**config.mk**
```make
export PLATFORM = ihp-sg13g2
export DESIGN_NAME = rhd_spi_frame_master
export DESIGN_NICKNAME = d
export VERILOG_FILES = /design/src/rtl/rhd_spi_frame_master.sv
export SDC_FILE = /design/constraint.sdc
export NUM_CORES = 1
export LEC_CHECK = 0
export BUFFER_PORTS_ARGS = -buffer_cell sg13g2_buf_2
export CAP_MARGIN = 15
export CORE_MARGIN = 20
export CORE_UTILIZATION = 35
export DETAILED_ROUTE_END_ITERATION = 16
export MAX_ROUTING_LAYER = Metal4
export PLACE_DENSITY = 0.6
export SYNTH_ARGS = -nofsm -noshare
export SYNTH_HDL_FRONTEND = slang
export SYNTH_SLANG_ARGS = --single-unit
```
**constraint.sdc**
```tcl
create_clock -name clk -period 1.6 [get_ports clk]
set_input_delay 0.08 -clock clk [delete_from_list [all_inputs] [get_ports clk]]
set_output_delay 0.08 -clock clk [all_outputs]
set_load 0.01 [all_outputs]
```
**src/rtl/rhd_spi_frame_master.sv**
```systemverilog
// rhd_spi_frame_master: SPI mode-0 frame master for an RHD2000 headstage.
// Sends 16-bit command frames MSB first under CS. The returning MISO word is
// captured by a separate counter that starts a programmable number of clk
// cycles after CS falls, which absorbs the cable and isolator round trip.
// Optional build macro RHD_MISO_SYNC_EN: MISO passes through a 2-flop
// synchronizer. The sample strobes are delayed by the same two cycles, so
// software offsets keep their meaning.
module rhd_spi_frame_master #(
    parameter int CLKS_PER_HALF = 3,
    parameter int CS_HIGH_CLKS  = 18
) (
    input  logic        clk,
    input  logic        rstn,
    input  logic        start,
    input  logic [15:0] data_in,
    input  logic [7:0]  oversample_offset,
    input  logic        MISO,
    output logic        SCLK,
    output logic        MOSI,
    output logic        CS,
    output logic [15:0] data_out,
    output logic        data_valid,
    output logic        busy
);

    localparam int PERIOD = 32 * CLKS_PER_HALF + CS_HIGH_CLKS;
    localparam int D_MAX  = PERIOD - 1;
    localparam int HW     = $clog2(CLKS_PER_HALF + 1);
    localparam int GW     = $clog2(CS_HIGH_CLKS + 1);
    localparam int DW     = $clog2(PERIOD + 1);

    localparam logic [HW-1:0] HALF_LAST = HW'(CLKS_PER_HALF - 1);
    localparam logic [GW-1:0] GAP_LAST  = GW'(CS_HIGH_CLKS - 1);
    localparam logic [DW-1:0] D_MAX_V   = DW'(D_MAX);

    typedef enum logic [1:0] {IDLE, SHIFT, CS_GAP} state_t;

    state_t        state_q, state_d;
    logic [14:0]   tx_sh_q, tx_sh_d;
    logic          sclk_q, sclk_d;
    logic          mosi_q, mosi_d;
    logic          cs_q, cs_d;
    logic [HW-1:0] half_q, half_d;
    logic [3:0]    bit_q, bit_d;
    logic [GW-1:0] gap_q, gap_d;
    logic          dly_act_q, dly_act_d;
    logic [DW-1:0] dly_q, dly_d;
    logic          cap_act_q, cap_act_d;
    logic [HW-1:0] cap_half_q, cap_half_d;
    logic          cap_phase_q, cap_phase_d;
    logic [3:0]    cap_bit_q, cap_bit_d;
    logic [14:0]   rx_sh_q, rx_sh_d;
    logic [15:0]   data_out_q, data_out_d;
    logic          data_valid_q, data_valid_d;

    logic [DW-1:0] d_clamp;
    logic          frame_start;
    logic          cap_start;
    logic          samp_stb;
    logic          samp_last;
    logic          samp_en;
    logic          samp_last_en;
    logic          samp_bit;
    logic          pipe_busy;

    // Clamp the sample delay so one capture always ends before the next begins.
    always_comb begin
        if ({24'd0, oversample_offset} > 32'(D_MAX)) d_clamp = D_MAX_V;
        else                                         d_clamp = DW'(oversample_offset);
    end

    // Next state for the frame FSM, the delay counter and the capture counter.
    always_comb begin
        state_d     = state_q;
        tx_sh_d     = tx_sh_q;
        sclk_d      = sclk_q;
        mosi_d      = mosi_q;
        cs_d        = cs_q;
        half_d      = half_q;
        bit_d       = bit_q;
        gap_d       = gap_q;
        dly_act_d   = dly_act_q;
        dly_d       = dly_q;
        cap_act_d   = cap_act_q;
        cap_half_d  = cap_half_q;
        cap_phase_d = cap_phase_q;
        cap_bit_d   = cap_bit_q;
        frame_start = 1'b0;
        cap_start   = 1'b0;
        samp_stb    = 1'b0;
        samp_last   = 1'b0;

        case (state_q)
            IDLE: begin
                if (start) frame_start = 1'b1;
            end
            SHIFT: begin
                if (half_q == HALF_LAST) begin
                    half_d = '0;
                    if (!sclk_q) begin
                        sclk_d = 1'b1;
                    end else begin
                        sclk_d = 1'b0;
                        if (bit_q == 4'd15) begin
                            cs_d    = 1'b1;
                            mosi_d  = 1'b0;
                            gap_d   = '0;
                            state_d = CS_GAP;
                        end else begin
                            bit_d   = bit_q + 4'd1;
                            mosi_d  = tx_sh_q[14];
                            tx_sh_d = {tx_sh_q[13:0], 1'b0};
                        end
                    end
                end else begin
                    half_d = half_q + HW'(1);
                end
            end
            CS_GAP: begin
                // The gap's last cycle doubles as the IDLE start check.
                if (gap_q == GAP_LAST) begin
                    state_d = IDLE;
                    if (start) frame_start = 1'b1;
                end else begin
                    gap_d = gap_q + GW'(1);
                end
            end
            default: state_d = IDLE;
        endcase

        if (dly_act_q) begin
            if (dly_q == DW'(1)) begin
                dly_act_d = 1'b0;
                cap_start = 1'b1;
            end else begin
                dly_d = dly_q - DW'(1);
            end
        end

        // The capture counter replays the SCLK timeline; samples land on its rising edges.
        if (cap_act_q) begin
            if (cap_half_q == HALF_LAST) begin
                cap_half_d  = '0;
                cap_phase_d = ~cap_phase_q;
                if (!cap_phase_q) begin
                    samp_stb  = 1'b1;
                    samp_last = (cap_bit_q == 4'd15);
                    cap_bit_d = cap_bit_q + 4'd1;
                    if (cap_bit_q == 4'd15) cap_act_d = 1'b0;
                end
            end else begin
                cap_half_d = cap_half_q + HW'(1);
            end
        end

        if (frame_start) begin
            state_d = SHIFT;
            cs_d    = 1'b0;
            sclk_d  = 1'b0;
            mosi_d  = data_in[15];
            tx_sh_d = data_in[14:0];
            half_d  = '0;
            bit_d   = '0;
            if (d_clamp == '0) begin
                cap_start = 1'b1;
            end else begin
                dly_act_d = 1'b1;
                dly_d     = d_clamp;
            end
        end

        if (cap_start) begin
            cap_act_d   = 1'b1;
            cap_half_d  = '0;
            cap_phase_d = 1'b0;
            cap_bit_d   = '0;
        end
    end

`ifdef RHD_MISO_SYNC_EN
    logic       miso_s1_q, miso_s2_q;
    logic [1:0] stb_pipe_q, last_pipe_q;

    // Synchronize MISO and delay the sample strobes by the same two cycles.
    always_ff @(posedge clk or negedge rstn) begin
        if (!rstn) begin
            miso_s1_q   <= 1'b0;
            miso_s2_q   <= 1'b0;
            stb_pipe_q  <= '0;
            last_pipe_q <= '0;
        end else begin
            miso_s1_q   <= MISO;
            miso_s2_q   <= miso_s1_q;
            stb_pipe_q  <= {stb_pipe_q[0], samp_stb};
            last_pipe_q <= {last_pipe_q[0], samp_last};
        end
    end

    assign samp_en      = stb_pipe_q[1];
    assign samp_last_en = last_pipe_q[1];
    assign samp_bit     = miso_s2_q;
    assign pipe_busy    = |stb_pipe_q;
`else
    assign samp_en      = samp_stb;
    assign samp_last_en = samp_last;
    assign samp_bit     = MISO;
    assign pipe_busy    = 1'b0;
`endif

    // Shift the sampled MISO bits in and publish the word on the 16th sample.
    always_comb begin
        rx_sh_d      = rx_sh_q;
        data_out_d   = data_out_q;
        data_valid_d = 1'b0;
        if (samp_en) begin
            rx_sh_d = {rx_sh_q[13:0], samp_bit};
            if (samp_last_en) begin
                data_out_d   = {rx_sh_q, samp_bit};
                data_valid_d = 1'b1;
            end
        end
    end

    // State registers; reset aborts any frame or capture in flight.
    always_ff @(posedge clk or negedge rstn) begin
        if (!rstn) begin
            state_q      <= IDLE;
            tx_sh_q      <= '0;
            sclk_q       <= 1'b0;
            mosi_q       <= 1'b0;
            cs_q         <= 1'b1;
            half_q       <= '0;
            bit_q        <= '0;
            gap_q        <= '0;
            dly_act_q    <= 1'b0;
            dly_q        <= '0;
            cap_act_q    <= 1'b0;
            cap_half_q   <= '0;
            cap_phase_q  <= 1'b0;
            cap_bit_q    <= '0;
            rx_sh_q      <= '0;
            data_out_q   <= '0;
            data_valid_q <= 1'b0;
        end else begin
            state_q      <= state_d;
            tx_sh_q      <= tx_sh_d;
            sclk_q       <= sclk_d;
            mosi_q       <= mosi_d;
            cs_q         <= cs_d;
            half_q       <= half_d;
            bit_q        <= bit_d;
            gap_q        <= gap_d;
            dly_act_q    <= dly_act_d;
            dly_q        <= dly_d;
            cap_act_q    <= cap_act_d;
            cap_half_q   <= cap_half_d;
            cap_phase_q  <= cap_phase_d;
            cap_bit_q    <= cap_bit_d;
            rx_sh_q      <= rx_sh_d;
            data_out_q   <= data_out_d;
            data_valid_q <= data_valid_d;
        end
    end

    assign SCLK       = sclk_q;
    assign MOSI       = mosi_q;
    assign CS         = cs_q;
    assign data_out   = data_out_q;
    assign data_valid = data_valid_q;
    assign busy       = (state_q != IDLE) || dly_act_q || cap_act_q || pipe_busy;

endmodule

```
**After elaboration in Yosys (flattened, before gate mapping)**

Cells that the tools add are included.

- Register bits: 79
- Bits of input ports: 28

- $add $sub $neg: 6
- Order comparisons: 1
- Eq/ne operators: 19
- Mux-type cells: 77
- Bitwise operators: 1
- Reductions and logical operators: 21

Operators with widths:

| operator | number |
|---|---|
| 2-to-1 mux 15 bit | 5 |
| 2-to-1 mux 1 bit | 40 |
| 2-to-1 mux 4 bit | 9 |
| 2-to-1 mux 7 bit | 5 |
| 2-to-1 mux 2 bit | 11 |
| 2-to-1 mux 5 bit | 4 |
| nonzero test 2 bit | 8 |
| inequality test 2 bit, second input constant | 6 |
| inequality test 3 bit, second input constant | 4 |
| one-hot mux 5 bit (2 select lines) | 1 |
| AND reduction 5 bit | 2 |
| adder 4 x 1 -> 4 bit, second input constant | 2 |
| == test 4 bit, second input constant | 2 |
| greater-than comparator 8 x 7 -> 1 bit, second input constant | 1 |
| AND reduction 4 bit | 2 |
| == test 7 x 1 -> 1 bit, second input constant | 1 |
| logical NOT 7 bit | 1 |
| subtractor 7 x 1 -> 7 bit, second input constant | 1 |
| == test 2 bit, second input constant | 3 |
| one-hot mux 2 bit (3 select lines) | 1 |
| AND reduction 2 bit | 3 |
| AND reduction 3 bit | 2 |
| adder 5 x 1 -> 5 bit, second input constant | 1 |
| == test 5 bit, second input constant | 1 |
| other kinds (7) | 9 |

**Depth between registers and ports, before layout**

Gate-level depths: netlist of run 1.

- Depth in word-level cells: 7
- Depth in mapped cells: 7
- Gate-level depth less buffers: 5

**Worst setup path after synthesis of run 1**

No wires, ideal clock.

- Path kind: register to register
- Start point: reg state_q[0]
- End point: reg cap_act_q
- Library setup time: 0.115 ns
- Arrival: 1.004 ns
- Required time: 1.485 ns
- Setup slack: 0.481 ns
- Cell stages (with the launch flop): 8
- Clock period less this slack: 1.119 ns
- Cell sequence: dfrbpq_1 -> nand2b_2 -> or4_1 -> and2_1 -> buf_4 -> o21ai_1 -> buf_2 -> or2_1

- Longest elaborated chain between the ends: 4
- Elaborated cells on any way between the ends: 5
- Those cells by class: 1 x eq/ne; 3 x mux; 1 x reduce/logical

RTL lines:

| what | RTL line | source |
|---|---|---|
| start: declaration | 38 | `state_t state_q, state_d;` |
| start signal: assignment | 245 | `state_q <= state_d;` |
| == test 2 bit or logical NOT 2 bit (tied branches) | 93 | `case (state_q)` |
| one-hot mux 1 bit (2 select lines) (*) | 93 |  |
| 2-to-1 mux 1 bit (*) | 156 | `if (frame_start) begin` |
| 2-to-1 mux 1 bit (*) | 172 | `if (cap_start) begin` |
| net cap_act_d | 48 | `logic cap_act_q, cap_act_d;` |
| end signal: assignment | 255 | `cap_act_q <= cap_act_d;` |
| end: declaration | 48 |  |

The timed path passes the listed nets; every way through them passes the cells marked *.
A chain may end at the register's enable or synchronous reset.

**Final worst setup path of run 1**

- Start point: reg state_q[0]
- End point: reg dly_q[6]

- Longest elaborated chain between the ends: 3
- Elaborated cells on any way between the ends: 4
- Those cells by class: 1 x eq/ne; 2 x mux; 1 x reduce/logical

RTL lines:

| what | RTL line | source |
|---|---|---|
| == test 2 bit or logical NOT 2 bit (tied branches) | 93 |  |
| one-hot mux 1 bit (2 select lines) (*) | 93 |  |
| 2-to-1 mux 7 bit (*) | 156 |  |
| net dly_d[6] | 47 | `logic [DW-1:0] dly_q, dly_d;` |
| end signal: assignment | 254 | `dly_q <= dly_d;` |
| end: declaration | 47 |  |

Marks and branches as above.

==> results of run 1 <==
[worst min-delay path by stage]
stage / from / endpoint / slack [ns]
after global placement: oversample_offset[3] / dly_q[3] / 0.25
after floorplan: rstn / CS / 0.18
after detailed placement: oversample_offset[3] / dly_q[3] / 0.25
after CTS: start / state_q[0] / 0.04
after global routing: start / state_q[0] / 0.05
final: start / state_q[0] / 0.06
[stage by stage]
| step | cells | power (mW) | utilization (%) |
|---|---|---|---|
| floorplan | 294 | 4.71 | - |
| global placement | 356 | 4.98 | 39.0 |
| detailed placement | 356 | 5.02 | 39.0 |
| CTS | 402 | 6.35 | 43.7 |
| global route | 402 | 6.59 | 43.8 |
| finish | 402 | 6.29 | 43.8 |
[state kept, by name, summed over array words and instances (netlist names), 2 cells and up]
signal      cells
dly_q           7
cap_bit_q       4
cap_half_q      2
rx_sh_q        15
state_q         2
bit_q           4
data_out       16
half_q          2
tx_sh_q        15
gap_q           5
[power groups by stage]
stage / Sequential, mW / Clock [mW] / Combinational [mW]
5_1_grt: 3.89 / 1.35 / 1.34
3_3_place_gp: 3.85 / 0 / 1.13
6_report: 3.84 / 1.24 / 1.22
4_1_cts: 3.84 / 1.28 / 1.23
2_1_floorplan: 3.79 / 0 / 0.926
3_5_place_dp: 3.86 / 0 / 1.16
[synth_stat cells (3+ instances only)]
cell type	count
nor2_1	12
o21ai_1	25
or3_1	3
mux2_1	57
nand3_1	6
inv_1	10
nand3b_1	4
mux2_2	5
nor3_1	10
nor4_1	4
dfrbpq_1	79
buf_1	3
nand4_1	5
and2_1	5
nand2b_1	5
nand2_1	12
or2_1	3
xnor2_1	6
buf_2	4
xor2_1	6
nor2b_1	3
a21oi_1	11
[tightest hold or removal path, stage by stage]
cell and delay [ns]:
buf_2 0.06, nand2b_2 0.05, a21oi_1 0.06, or2_1 0.10
[area by class of cell]
type	count	area, sq um
sequential	79	3870
timing repair buffer	100	1090
fill	1044	10100
multi-input combinational	195	2460
clock buffer	17	392
clock inverter	1	5.44
inverter	10	54.4
[metal layers]
| layer | part of all wire [%] | wire length, um |
|---|---|---|
| Metal3 | 46 | 4680 |
| Metal2 | 54 | 5550 |
| Metal5 | 0 | 0 |
| Metal4 | 0.50 | 51 |
[cells by family after synthesis]
logic type	share of synthesized area, %
AND/OR/NAND/NOR	11.8
multiplexers	17.5
XOR/XNOR	2.68
AO/OA/AOI/OAI	5.75
buffers and inverters	2.68
flip-flops	59.6
[repair_timing]
| item | 4_1_cts | 5_1_grt |
|---|---|---|
| hold buffers | 28 | 0 |
| endpoints found under the hold margin | 28 | 0 |
| resized for setup | 0 | 3 |
| setup endpoints to repair | 0 | 3 |
==> results.md, run 1 <==
* Status: finished, violations left
* Violations in the final reports: max-fanout violations
* Vias/cell at just under 6
* Top Ports at 49
* Clock skew at 0.00634 ns
* Synthesis Warnings at 1
* RSZ-0062 raised after global routing: false
* Yosys cell types at 32
* Metal2 usage at a little under an eighth
* Family with the most delay on the worst path: simple AND/OR/NAND/NOR gates
* Hold Crit Class: in2reg
* Critical path cell sequence: nand2b_2, or4_1, nand2_2, and2_2, o21ai_1, dlygate4sd3_1
* Slowest cell on crit path: dlygate4sd3_1
* Fin. Hold Viols at 0
* P&R area growth vs syn at 21.1%
* Tmin final at 1.52 ns
* Worst Tran Pin Value at between 0.2 and 0.3 ns
* Crit. End Element: flop
* Internal power at slightly above 5 mW
* TNS Setup at 0 ns
* Placer congestion estimate at around 0.64
* Post-DR wirelength/cell at between 20 and 30 um
* Worst vdd ir at around 4400 uV
* Setup WS post-layout at just over 0.08 ns
* Die X at roughly 180 um
* P per Cell Area at ~800 nW/um^2
* Most frequent cells in the layout: dfrbpq_1, mux2_1, buf_2, dlygate4sd3_1, o21ai_1
* Die footprint at between 30000 and 40000 sq um
* Layout Nets at about 430
* Final hold slack at 0.0624 ns
* Max Clk Rate at between 600 and 700 MHz
* Critical Path Start Type: flop
* Worst EP required at roughly 1.8 ns
* Post-synthesis sequential area ratio at 59.6%
* Switching portion of total power at 19.8%
* Critical path depth at 6
* Mean Syn Cell Area at 22.1 sq um
* CTS tree: done
* Cts bufs inserted at 17
* Final antenna-violating net count at 0
* Detailed-route DRC error count at 0
* Worst-case reg-to-reg path depth at 6
* Antenna cells at 0
* Sequential power share at 61.0%
* Clock Latency Late Sink at about 0.33 ns
* Final period utilization at a little over nine tenths
* Max FO, Critical Path at 8
* Final setup viols at 0
* Final HPWL DP at between 7000 and 8000 um
* WHS Path Cells at 4
* Final instance area at between 7000 and 8000 sq um
* # Taps at 0
* Reg2reg end: dly_q[6]
* Max-capacitance violation count at 0
* Max-slew headroom at 89.5%
* WL final at slightly above 10000 um
* Syn Nets at approximately 320
* Reg-to-reg startpoint: state_q[0]
* Share of layout cells above drive strength 1 at around a fifth
* Clock sinks at about 80
* Port Buf Inserts at 48
* Core area at roughly 18000 sq um
* Worst slack, placed at 0.198 ns
* Top cells by area, synth: dfrbpq_1, mux2_1, o21ai_1
* 1st-iter DRT viols at between 100 and 150
* Leakage power at between 600 and 700 nW
* Placed standard-cell area at roughly 7000 sq um
* Buf+Inv Stages, Crit Path at 1
* R2R Setup Slk at ~0.08 ns
* Die Y at between 150 and 200 um
* Clk pwr share at between 10% and 20%
* Post-Syn Area at between 6000 and 7000 sq um
* Leading area contributor after synthesis: dfrbpq_1
* Switching pwr at between 1 and 1.5 mW
* GR Util All Layers at under 10%
* Metal3 GRT Util at under 10%
* Maximum number of pins on one net before global-route repair at 17
* Critical path class: reg2reg
* Mapped Cells at between 200 and 300
* Synth Register Bits at around 80
* Clk pin slew, worst setup/hold paths at ~0.03 ns
* Most used DFF post-synth: dfrbpq_1
* Slew Limit Fails at 0
* Metal4 usage at 0%
* Commonest non-fill, non-tap cell in the layout: dfrbpq_1
* Max-fanout violation count at 1
* Number of global-route vias before repair at approximately 2600
* Initial antenna violation count at 0
* Launch point of the worst path: state_q[0]
* Via count at ~2400
* Setup crit end: dly_q[6]
* Combinational power share at between 10% and 20%
* Max incr delay on CP at ~0.4 ns
* Synth top area share at 59.6%
* CTS Root Cell: buf_4
* Most Crowded Layer GR: Metal2
* Initial Util at 36.1%
* Buffer depth of the longest clock path at 2
* Remaining global-route overflow at 0
* Cell Rows at 35
* Drt first pass iters at 4
* Setup Buffers After CTS at 0
* Worst EP arrival at approximately 1.7 ns
* First-pass GRT wire length at roughly 16000 um
* H-tree depth at 4
Note: power is estimated with default switching activity, not from simulation.
==> inputs of run 2 (changes only) <==
--- a/config.mk
+++ b/config.mk
@@ -7,6 +7,7 @@
 export LEC_CHECK = 0
 export BUFFER_PORTS_ARGS = -buffer_cell sg13g2_buf_2
 export CAP_MARGIN = 15
+export CORE_ASPECT_RATIO = 1.25
 export CORE_MARGIN = 20
 export CORE_UTILIZATION = 35
 export DETAILED_ROUTE_END_ITERATION = 16
==> run 2 against run 1 <==
  * Power rose by 13%
  * Clock power up 69%
  * The run still ends with max-fanout violations unresolved
  * Highest routed layer unchanged
  * Critical endpoint is now tx_sh_q[2]
  * Non-clock buffer count down 6
==> results.md, run 2 (same netlist as run 1, synthesis figures left out) <==
* Status: finished, violations left
* Violations in the final reports: max-fanout violations
* Initial Util at 36.3%
* P&R area growth vs syn at 24.6%
* Largest register FFs at 16
* Clock Latency Late Sink at a little under 0.3 ns
* Placer congestion estimate at about 0.65
* Max Clk Rate at ~740 MHz
* CTS Root Cell: buf_8
* Hold EP: dly_q[6]
* P per Cell Area at 880 nW/um^2
* Final setup viols at 0
* Hold Crit Class: in2reg
* Worst slack, placed at around 0.25 ns
* Switching portion of total power at between 10% and 20%
* Final HPWL DP at ~7800 um
* Critical path class: reg2reg
* Sequential power share at between 50% and 60%
* Reg-to-reg startpoint: half_q[0]
* Commonest non-fill, non-tap cell in the layout: dfrbpq_1
* Hold wc startpoint: oversample_offset[6]
* Layout Nets at between 400 and 500
* Reg2reg end: tx_sh_q[2]
* Buffer depth of the longest clock path at 2
* Vias/cell at about 6.1
* Most frequent cells in the layout: dfrbpq_1, mux2_1, buf_2, o21ai_1, buf_1
* Remaining global-route overflow at 0
* Max-capacitance violation count at 0
* Tmin final at roughly 1.4 ns
* Die X at 162 um
* CTS tree: done
* Port Buf Inserts at 48
* Share of layout cells above drive strength 1 at between 10% and 20%
* WHS Path Cells at 3
* Clock skew at approximately 0.012 ns
* Core area at about 18000 sq um
* Via count at 2415
* GR Util All Layers at roughly 6.6%
* RSZ-0062 raised after global routing: false
* Filler instances at 1025
* Fin. Hold Viols at 0
* # Taps at 0
* Clock sinks at slightly below 80
* Drt first pass iters at 4
* Sequential standard cell area at 3870 sq um
* 1st-iter DRT viols at approximately 100
* Worst-case reg-to-reg path depth at 6
* Worst EP required at around 1.8 ns
* Worst Tran Pin Value at approximately 0.27 ns
* Maximum number of pins on one net before global-route repair at 17
* Multi-input gate area at 2450 sq um
* Post-DR wirelength/cell at around 26 um
* Cts bufs inserted at 17
* WL final at 10300 um
* First-pass GRT wire length at about 17000 um
* Antenna cells at 0
* TNS Setup at 0 ns
* Critical Path Start Type: flop
* Worst vdd ir at between 7000 and 8000 uV
* Max-slew headroom at between 80 and 90%
* Top Ports at around 50
* Die Y at just under 200 um
* Max-fanout violation count at 1
* Final antenna-violating net count at 0
* PnR Total Power at approximately 7 mW
* Leakage power at around 680 nW
* Switching pwr at between 1 and 1.5 mW
* Detailed-route DRC error count at 0
* Internal power at approximately 5.8 mW
* Max FO, Critical Path at 8
* H-tree depth at 4
* Slew Limit Fails at 0
* Clk pin slew, worst setup/hold paths at approximately 0.03 ns
* Worst EP arrival at ~1.5 ns
* Crit. End Element: flop
* Initial antenna violation count at 0
* Clk pwr share at a little under 30%
* Cell Rows at 39
* Die footprint at about 31000 sq um
* R2R Setup Slk at around 0.25 ns
* Setup WS post-layout at 0.247 ns
* Combinational power share at between 15 and 20%
* Number of global-route vias before repair at 2701
* Final period utilization at a little over four fifths
-- run 2: worst max path at each step --
stage	start	to	slack, ns	depth (start not counted)
floorplan	state_q[0]	cap_act_q	0.48	7
finish	half_q[0]	tx_sh_q[2]	0.25	6
detailed placement	half_q[0]	tx_sh_q[2]	0.25	6
CTS	half_q[0]	tx_sh_q[2]	0.25	6
global route	state_q[0]	cap_act_q	0.17	6
global placement	state_q[0]	cap_act_q	0.29	6
-- run 2: final cells by class --
class                      instances  share of cell area (%)
inverter                          10                   0.673
clock buffer                      17                    9.26
multi-input combinational        195                    30.3
timing repair buffer              94                    11.9
sequential                        79                    47.8
clock inverter                     1                  0.0673
-- run 2: repair_timing --
action | 4_1_cts | 5_1_grt
hold endpoints to repair | 21 | 3
resized for setup | 0 | 0
hold buffers | 20 | 1
setup buffers | 0 | 0
-- run 2: through the flow --
step | utilization, % | area [sq um] | hold slack, ns | std cells
after CTS | 45.1 | 8080 | 0.00806 | 395
after floorplan | - | 6500 | 0.176 | 294
after global routing | 45.2 | 8090 | 0.0242 | 396
after global placement | 39.1 | 6990 | 0.268 | 357
final | 45.2 | 8090 | 0.0241 | 396
after detailed placement | 39.1 | 6990 | 0.267 | 357
-- run 2: metal layers --
metal	track usage (%)	part of all wire [%]	wire length, um	up-vias
Metal1	-	-	-	1304
Metal5	-	0	0	-
Metal3	7.75	46	4730	20
Metal2	11.6	53	5510	1091
Metal4	0	0.98	101	0
-- run 2: power by group through the flow --
stage                     logic [mW]  clock network (mW)  registers [mW]
after floorplan                0.926                   0            3.79
after global placement          1.13                   0            3.86
after detailed placement        1.15                   0            3.87
after CTS                       1.19                2.14            3.85
after global routing            1.30                2.22            3.90
final                           1.18                2.10            3.84
-- run 2: worst max-delay path, cell delays in order, from the launching register on --
cell	delay (ns)
dfrbpq_1	0.21
nand3b_1	0.21
nor2_2	0.19
nand2_2	0.20
buf_2	0.18
mux2_2	0.16
mux2_1	0.11
==> inputs of run 3 (changes only) <==
==> constraint.sdc (replaced) <==
create_clock -name clk -period 1.3 [get_ports clk]
set_input_delay 0.065 -clock clk [delete_from_list [all_inputs] [get_ports clk]]
set_output_delay 0.065 -clock clk [all_outputs]
set_load 0.01 [all_outputs]
==> run 3 against run 2 <==
  * The run still ends with max-fanout violations unresolved
  * Critical endpoint is now tx_sh_q[4]
  * Non-clock buffer count increased by 12
  * Power rose by 24%
  * Flip-flop and latch count unchanged
  * Utilization is 0.77 points higher
  * Critical path depth did not move
==> results.md, run 3 (same netlist as run 1, synthesis figures left out) <==
* Remaining global-route overflow at 0
* P&R area growth vs syn at 26.7%
* Hold Crit Class: in2reg
* Leakage power at around 670 nW
* GR Util All Layers at under 10%
* H-tree depth at 4
* Top Ports at slightly below 50
* Max-slew headroom at around 90%
* Critical path cell sequence: nand2b_2, or4_1, and2_1, buf_2, buf_1, mux2_1
* Initial Util at 36.3%
* Post-DR wirelength/cell at between 20 and 30 um
* WL final at around 11000 um
* Cts bufs inserted at 17
* Die X at approximately 160 um
* Fin. Hold Viols at 0
* Worst EP arrival at approximately 1.4 ns
* First-pass GRT wire length at 17000 um
* Share of layout cells above drive strength 1 at 20.3%
* Drt first pass iters at 4
* Via count at between 2000 and 2500
* Final setup viols at 0
* Core area at 17900 sq um
* Die Y at 192 um
* Final period utilization at around 94%
* Max-capacitance violation count at 0
* Critical Path Start Type: flop
* Max FO, Critical Path at 6
* Initial antenna violation count at 0
* Vias/cell at about 6
* P per Cell Area at 1070 nW/um^2
* Status: finished, violations left
* Antenna cells at 0
* Detailed-route DRC error count at 0
* Clk pin slew, worst setup/hold paths at 0.03 ns
* Layout Nets at roughly 440
* Critical path class: reg2reg
* Commonest non-fill, non-tap cell in the layout: dfrbpq_1
* Worst vdd ir at 13200 uV
* Port Buf Inserts at 48
* CTS Root Cell: buf_8
* TNS Setup at 0 ns
* Multi-input gate area at roughly 2500 sq um
* Clock Latency Late Sink at 0.29 ns
* Worst Tran Pin Value at 0.244 ns
* Max incr delay on CP at 0.24 ns
* Maximum number of pins on one net before global-route repair at 17
* Clock sinks at 79
* Tmin final at between 1 and 1.5 ns
* Crit. End Element: flop
* Max-fanout violation count at 1
* Sequential standard cell area at a little under 4000 sq um
* Die footprint at 31100 sq um
* Number of global-route vias before repair at approximately 2700
* # Taps at 0
* Slowest cell on crit path: or4_1
* Cell Rows at 39
* Largest register FFs at 16
* CTS tree: done
* Final HPWL DP at slightly below 8000 um
* Filler instances at 1012
* RSZ-0062 raised after global routing: false
* Clock skew at around 0.005 ns
* Final hold slack at around 0.027 ns
* Final antenna-violating net count at 0
* Max Clk Rate at 822 MHz
* Buffer depth of the longest clock path at 2
* Violations in the final reports: max-fanout violations
* 1st-iter DRT viols at 69
* Most frequent cells in the layout: dfrbpq_1, mux2_1, buf_2, buf_1, o21ai_1
* Slew Limit Fails at 0
* Worst EP required at between 1 and 1.5 ns
* Placer congestion estimate at 0.650
-- run 3: changes by cell type in the layout (fill, tap and decap cells not counted), sizes merged --
| cell | before | now |
|---|---|---|
| buf | 90 | 99 |
| dlygate4sd3 | 21 | 24 |
-- run 3: routing by layer --
| layer | wire length [um] | GRT usage, % | vias to the layer above |
|---|---|---|---|
| Metal5 | 0 | - | - |
| Metal1 | - | - | 1338 |
| Metal4 | 82 | 0 | 0 |
| Metal3 | 4860 | 7.75 | 30 |
| Metal2 | 5620 | 12.0 | 1099 |
-- run 3: power by group --
group | total [mW] | internal, mW | switching, mW
combinational | 1.51 | 0.913 | 0.594
sequential | 4.70 | 4.36 | 0.343
clock | 2.59 | 1.84 | 0.748
total | 8.80 | 7.11 | 1.69
-- run 3: worst max-delay path, delay by kind of cell (launching register included) --
family	cells	cell delay [ns]
and+or+nand+nor	3	0.48
buffers and inverters	2	0.26
DFF	1	0.19
muxes	1	0.16
-- run 3: area by class of cell --
| class | count | share of cell area (%) |
|---|---|---|
| Clock buffer | 17 | 9.10 |
| Inverter | 10 | 0.661 |
| Timing Repair Buffer | 106 | 13.4 |
| Sequential cell | 79 | 47.0 |
| Clock inverter | 1 | 0.0661 |
| Multi-Input combinational cell | 195 | 29.8 |
-- run 3: path summary, 6_finish.rpt --
path | to | slack (ns) | start | depth (start not counted)
setup / recovery | tx_sh_q[4] | 0.08 | state_q[0] | 6
hold / removal | dly_q[0] | 0.03 | oversample_offset[0] | 3
setup reg to reg | tx_sh_q[4] | 0.08 | state_q[0] | 6
hold reg to reg | tx_sh_q[0] | 0.31 | tx_sh_q[0] | 2
max in group asynchronous | dly_q[6] | 0.89 | rstn | 3
min in group asynchronous | bit_q[1] | 0.07 | rstn | 2
-- run 3: metrics by stage --
| step | area (sq um) | util, % | power (mW) | std cells | setup WS, ns |
|---|---|---|---|---|---|
| final | 8230 | 46.0 | 8.80 | 408 | 0.0834 |
| after global routing | 8230 | 46.0 | 9.17 | 408 | 0.00529 |
| after CTS | 8220 | 45.9 | 8.88 | 407 | 0.0867 |
| after detailed placement | 7080 | 39.5 | 6.21 | 365 | 0.0969 |
| after global placement | 7080 | 39.5 | 6.16 | 365 | 0.125 |
| after floorplan | 6500 | - | 5.80 | 294 | 0.181 |
-- run 3: repair_timing --
item | in CTS | in global routing
hold buffers | 24 | 0
setup buffers | 0 | 1
endpoints found under the hold margin | 24 | 0
setup endpoints to repair | 0 | 8
gates resized for setup | 0 | 0
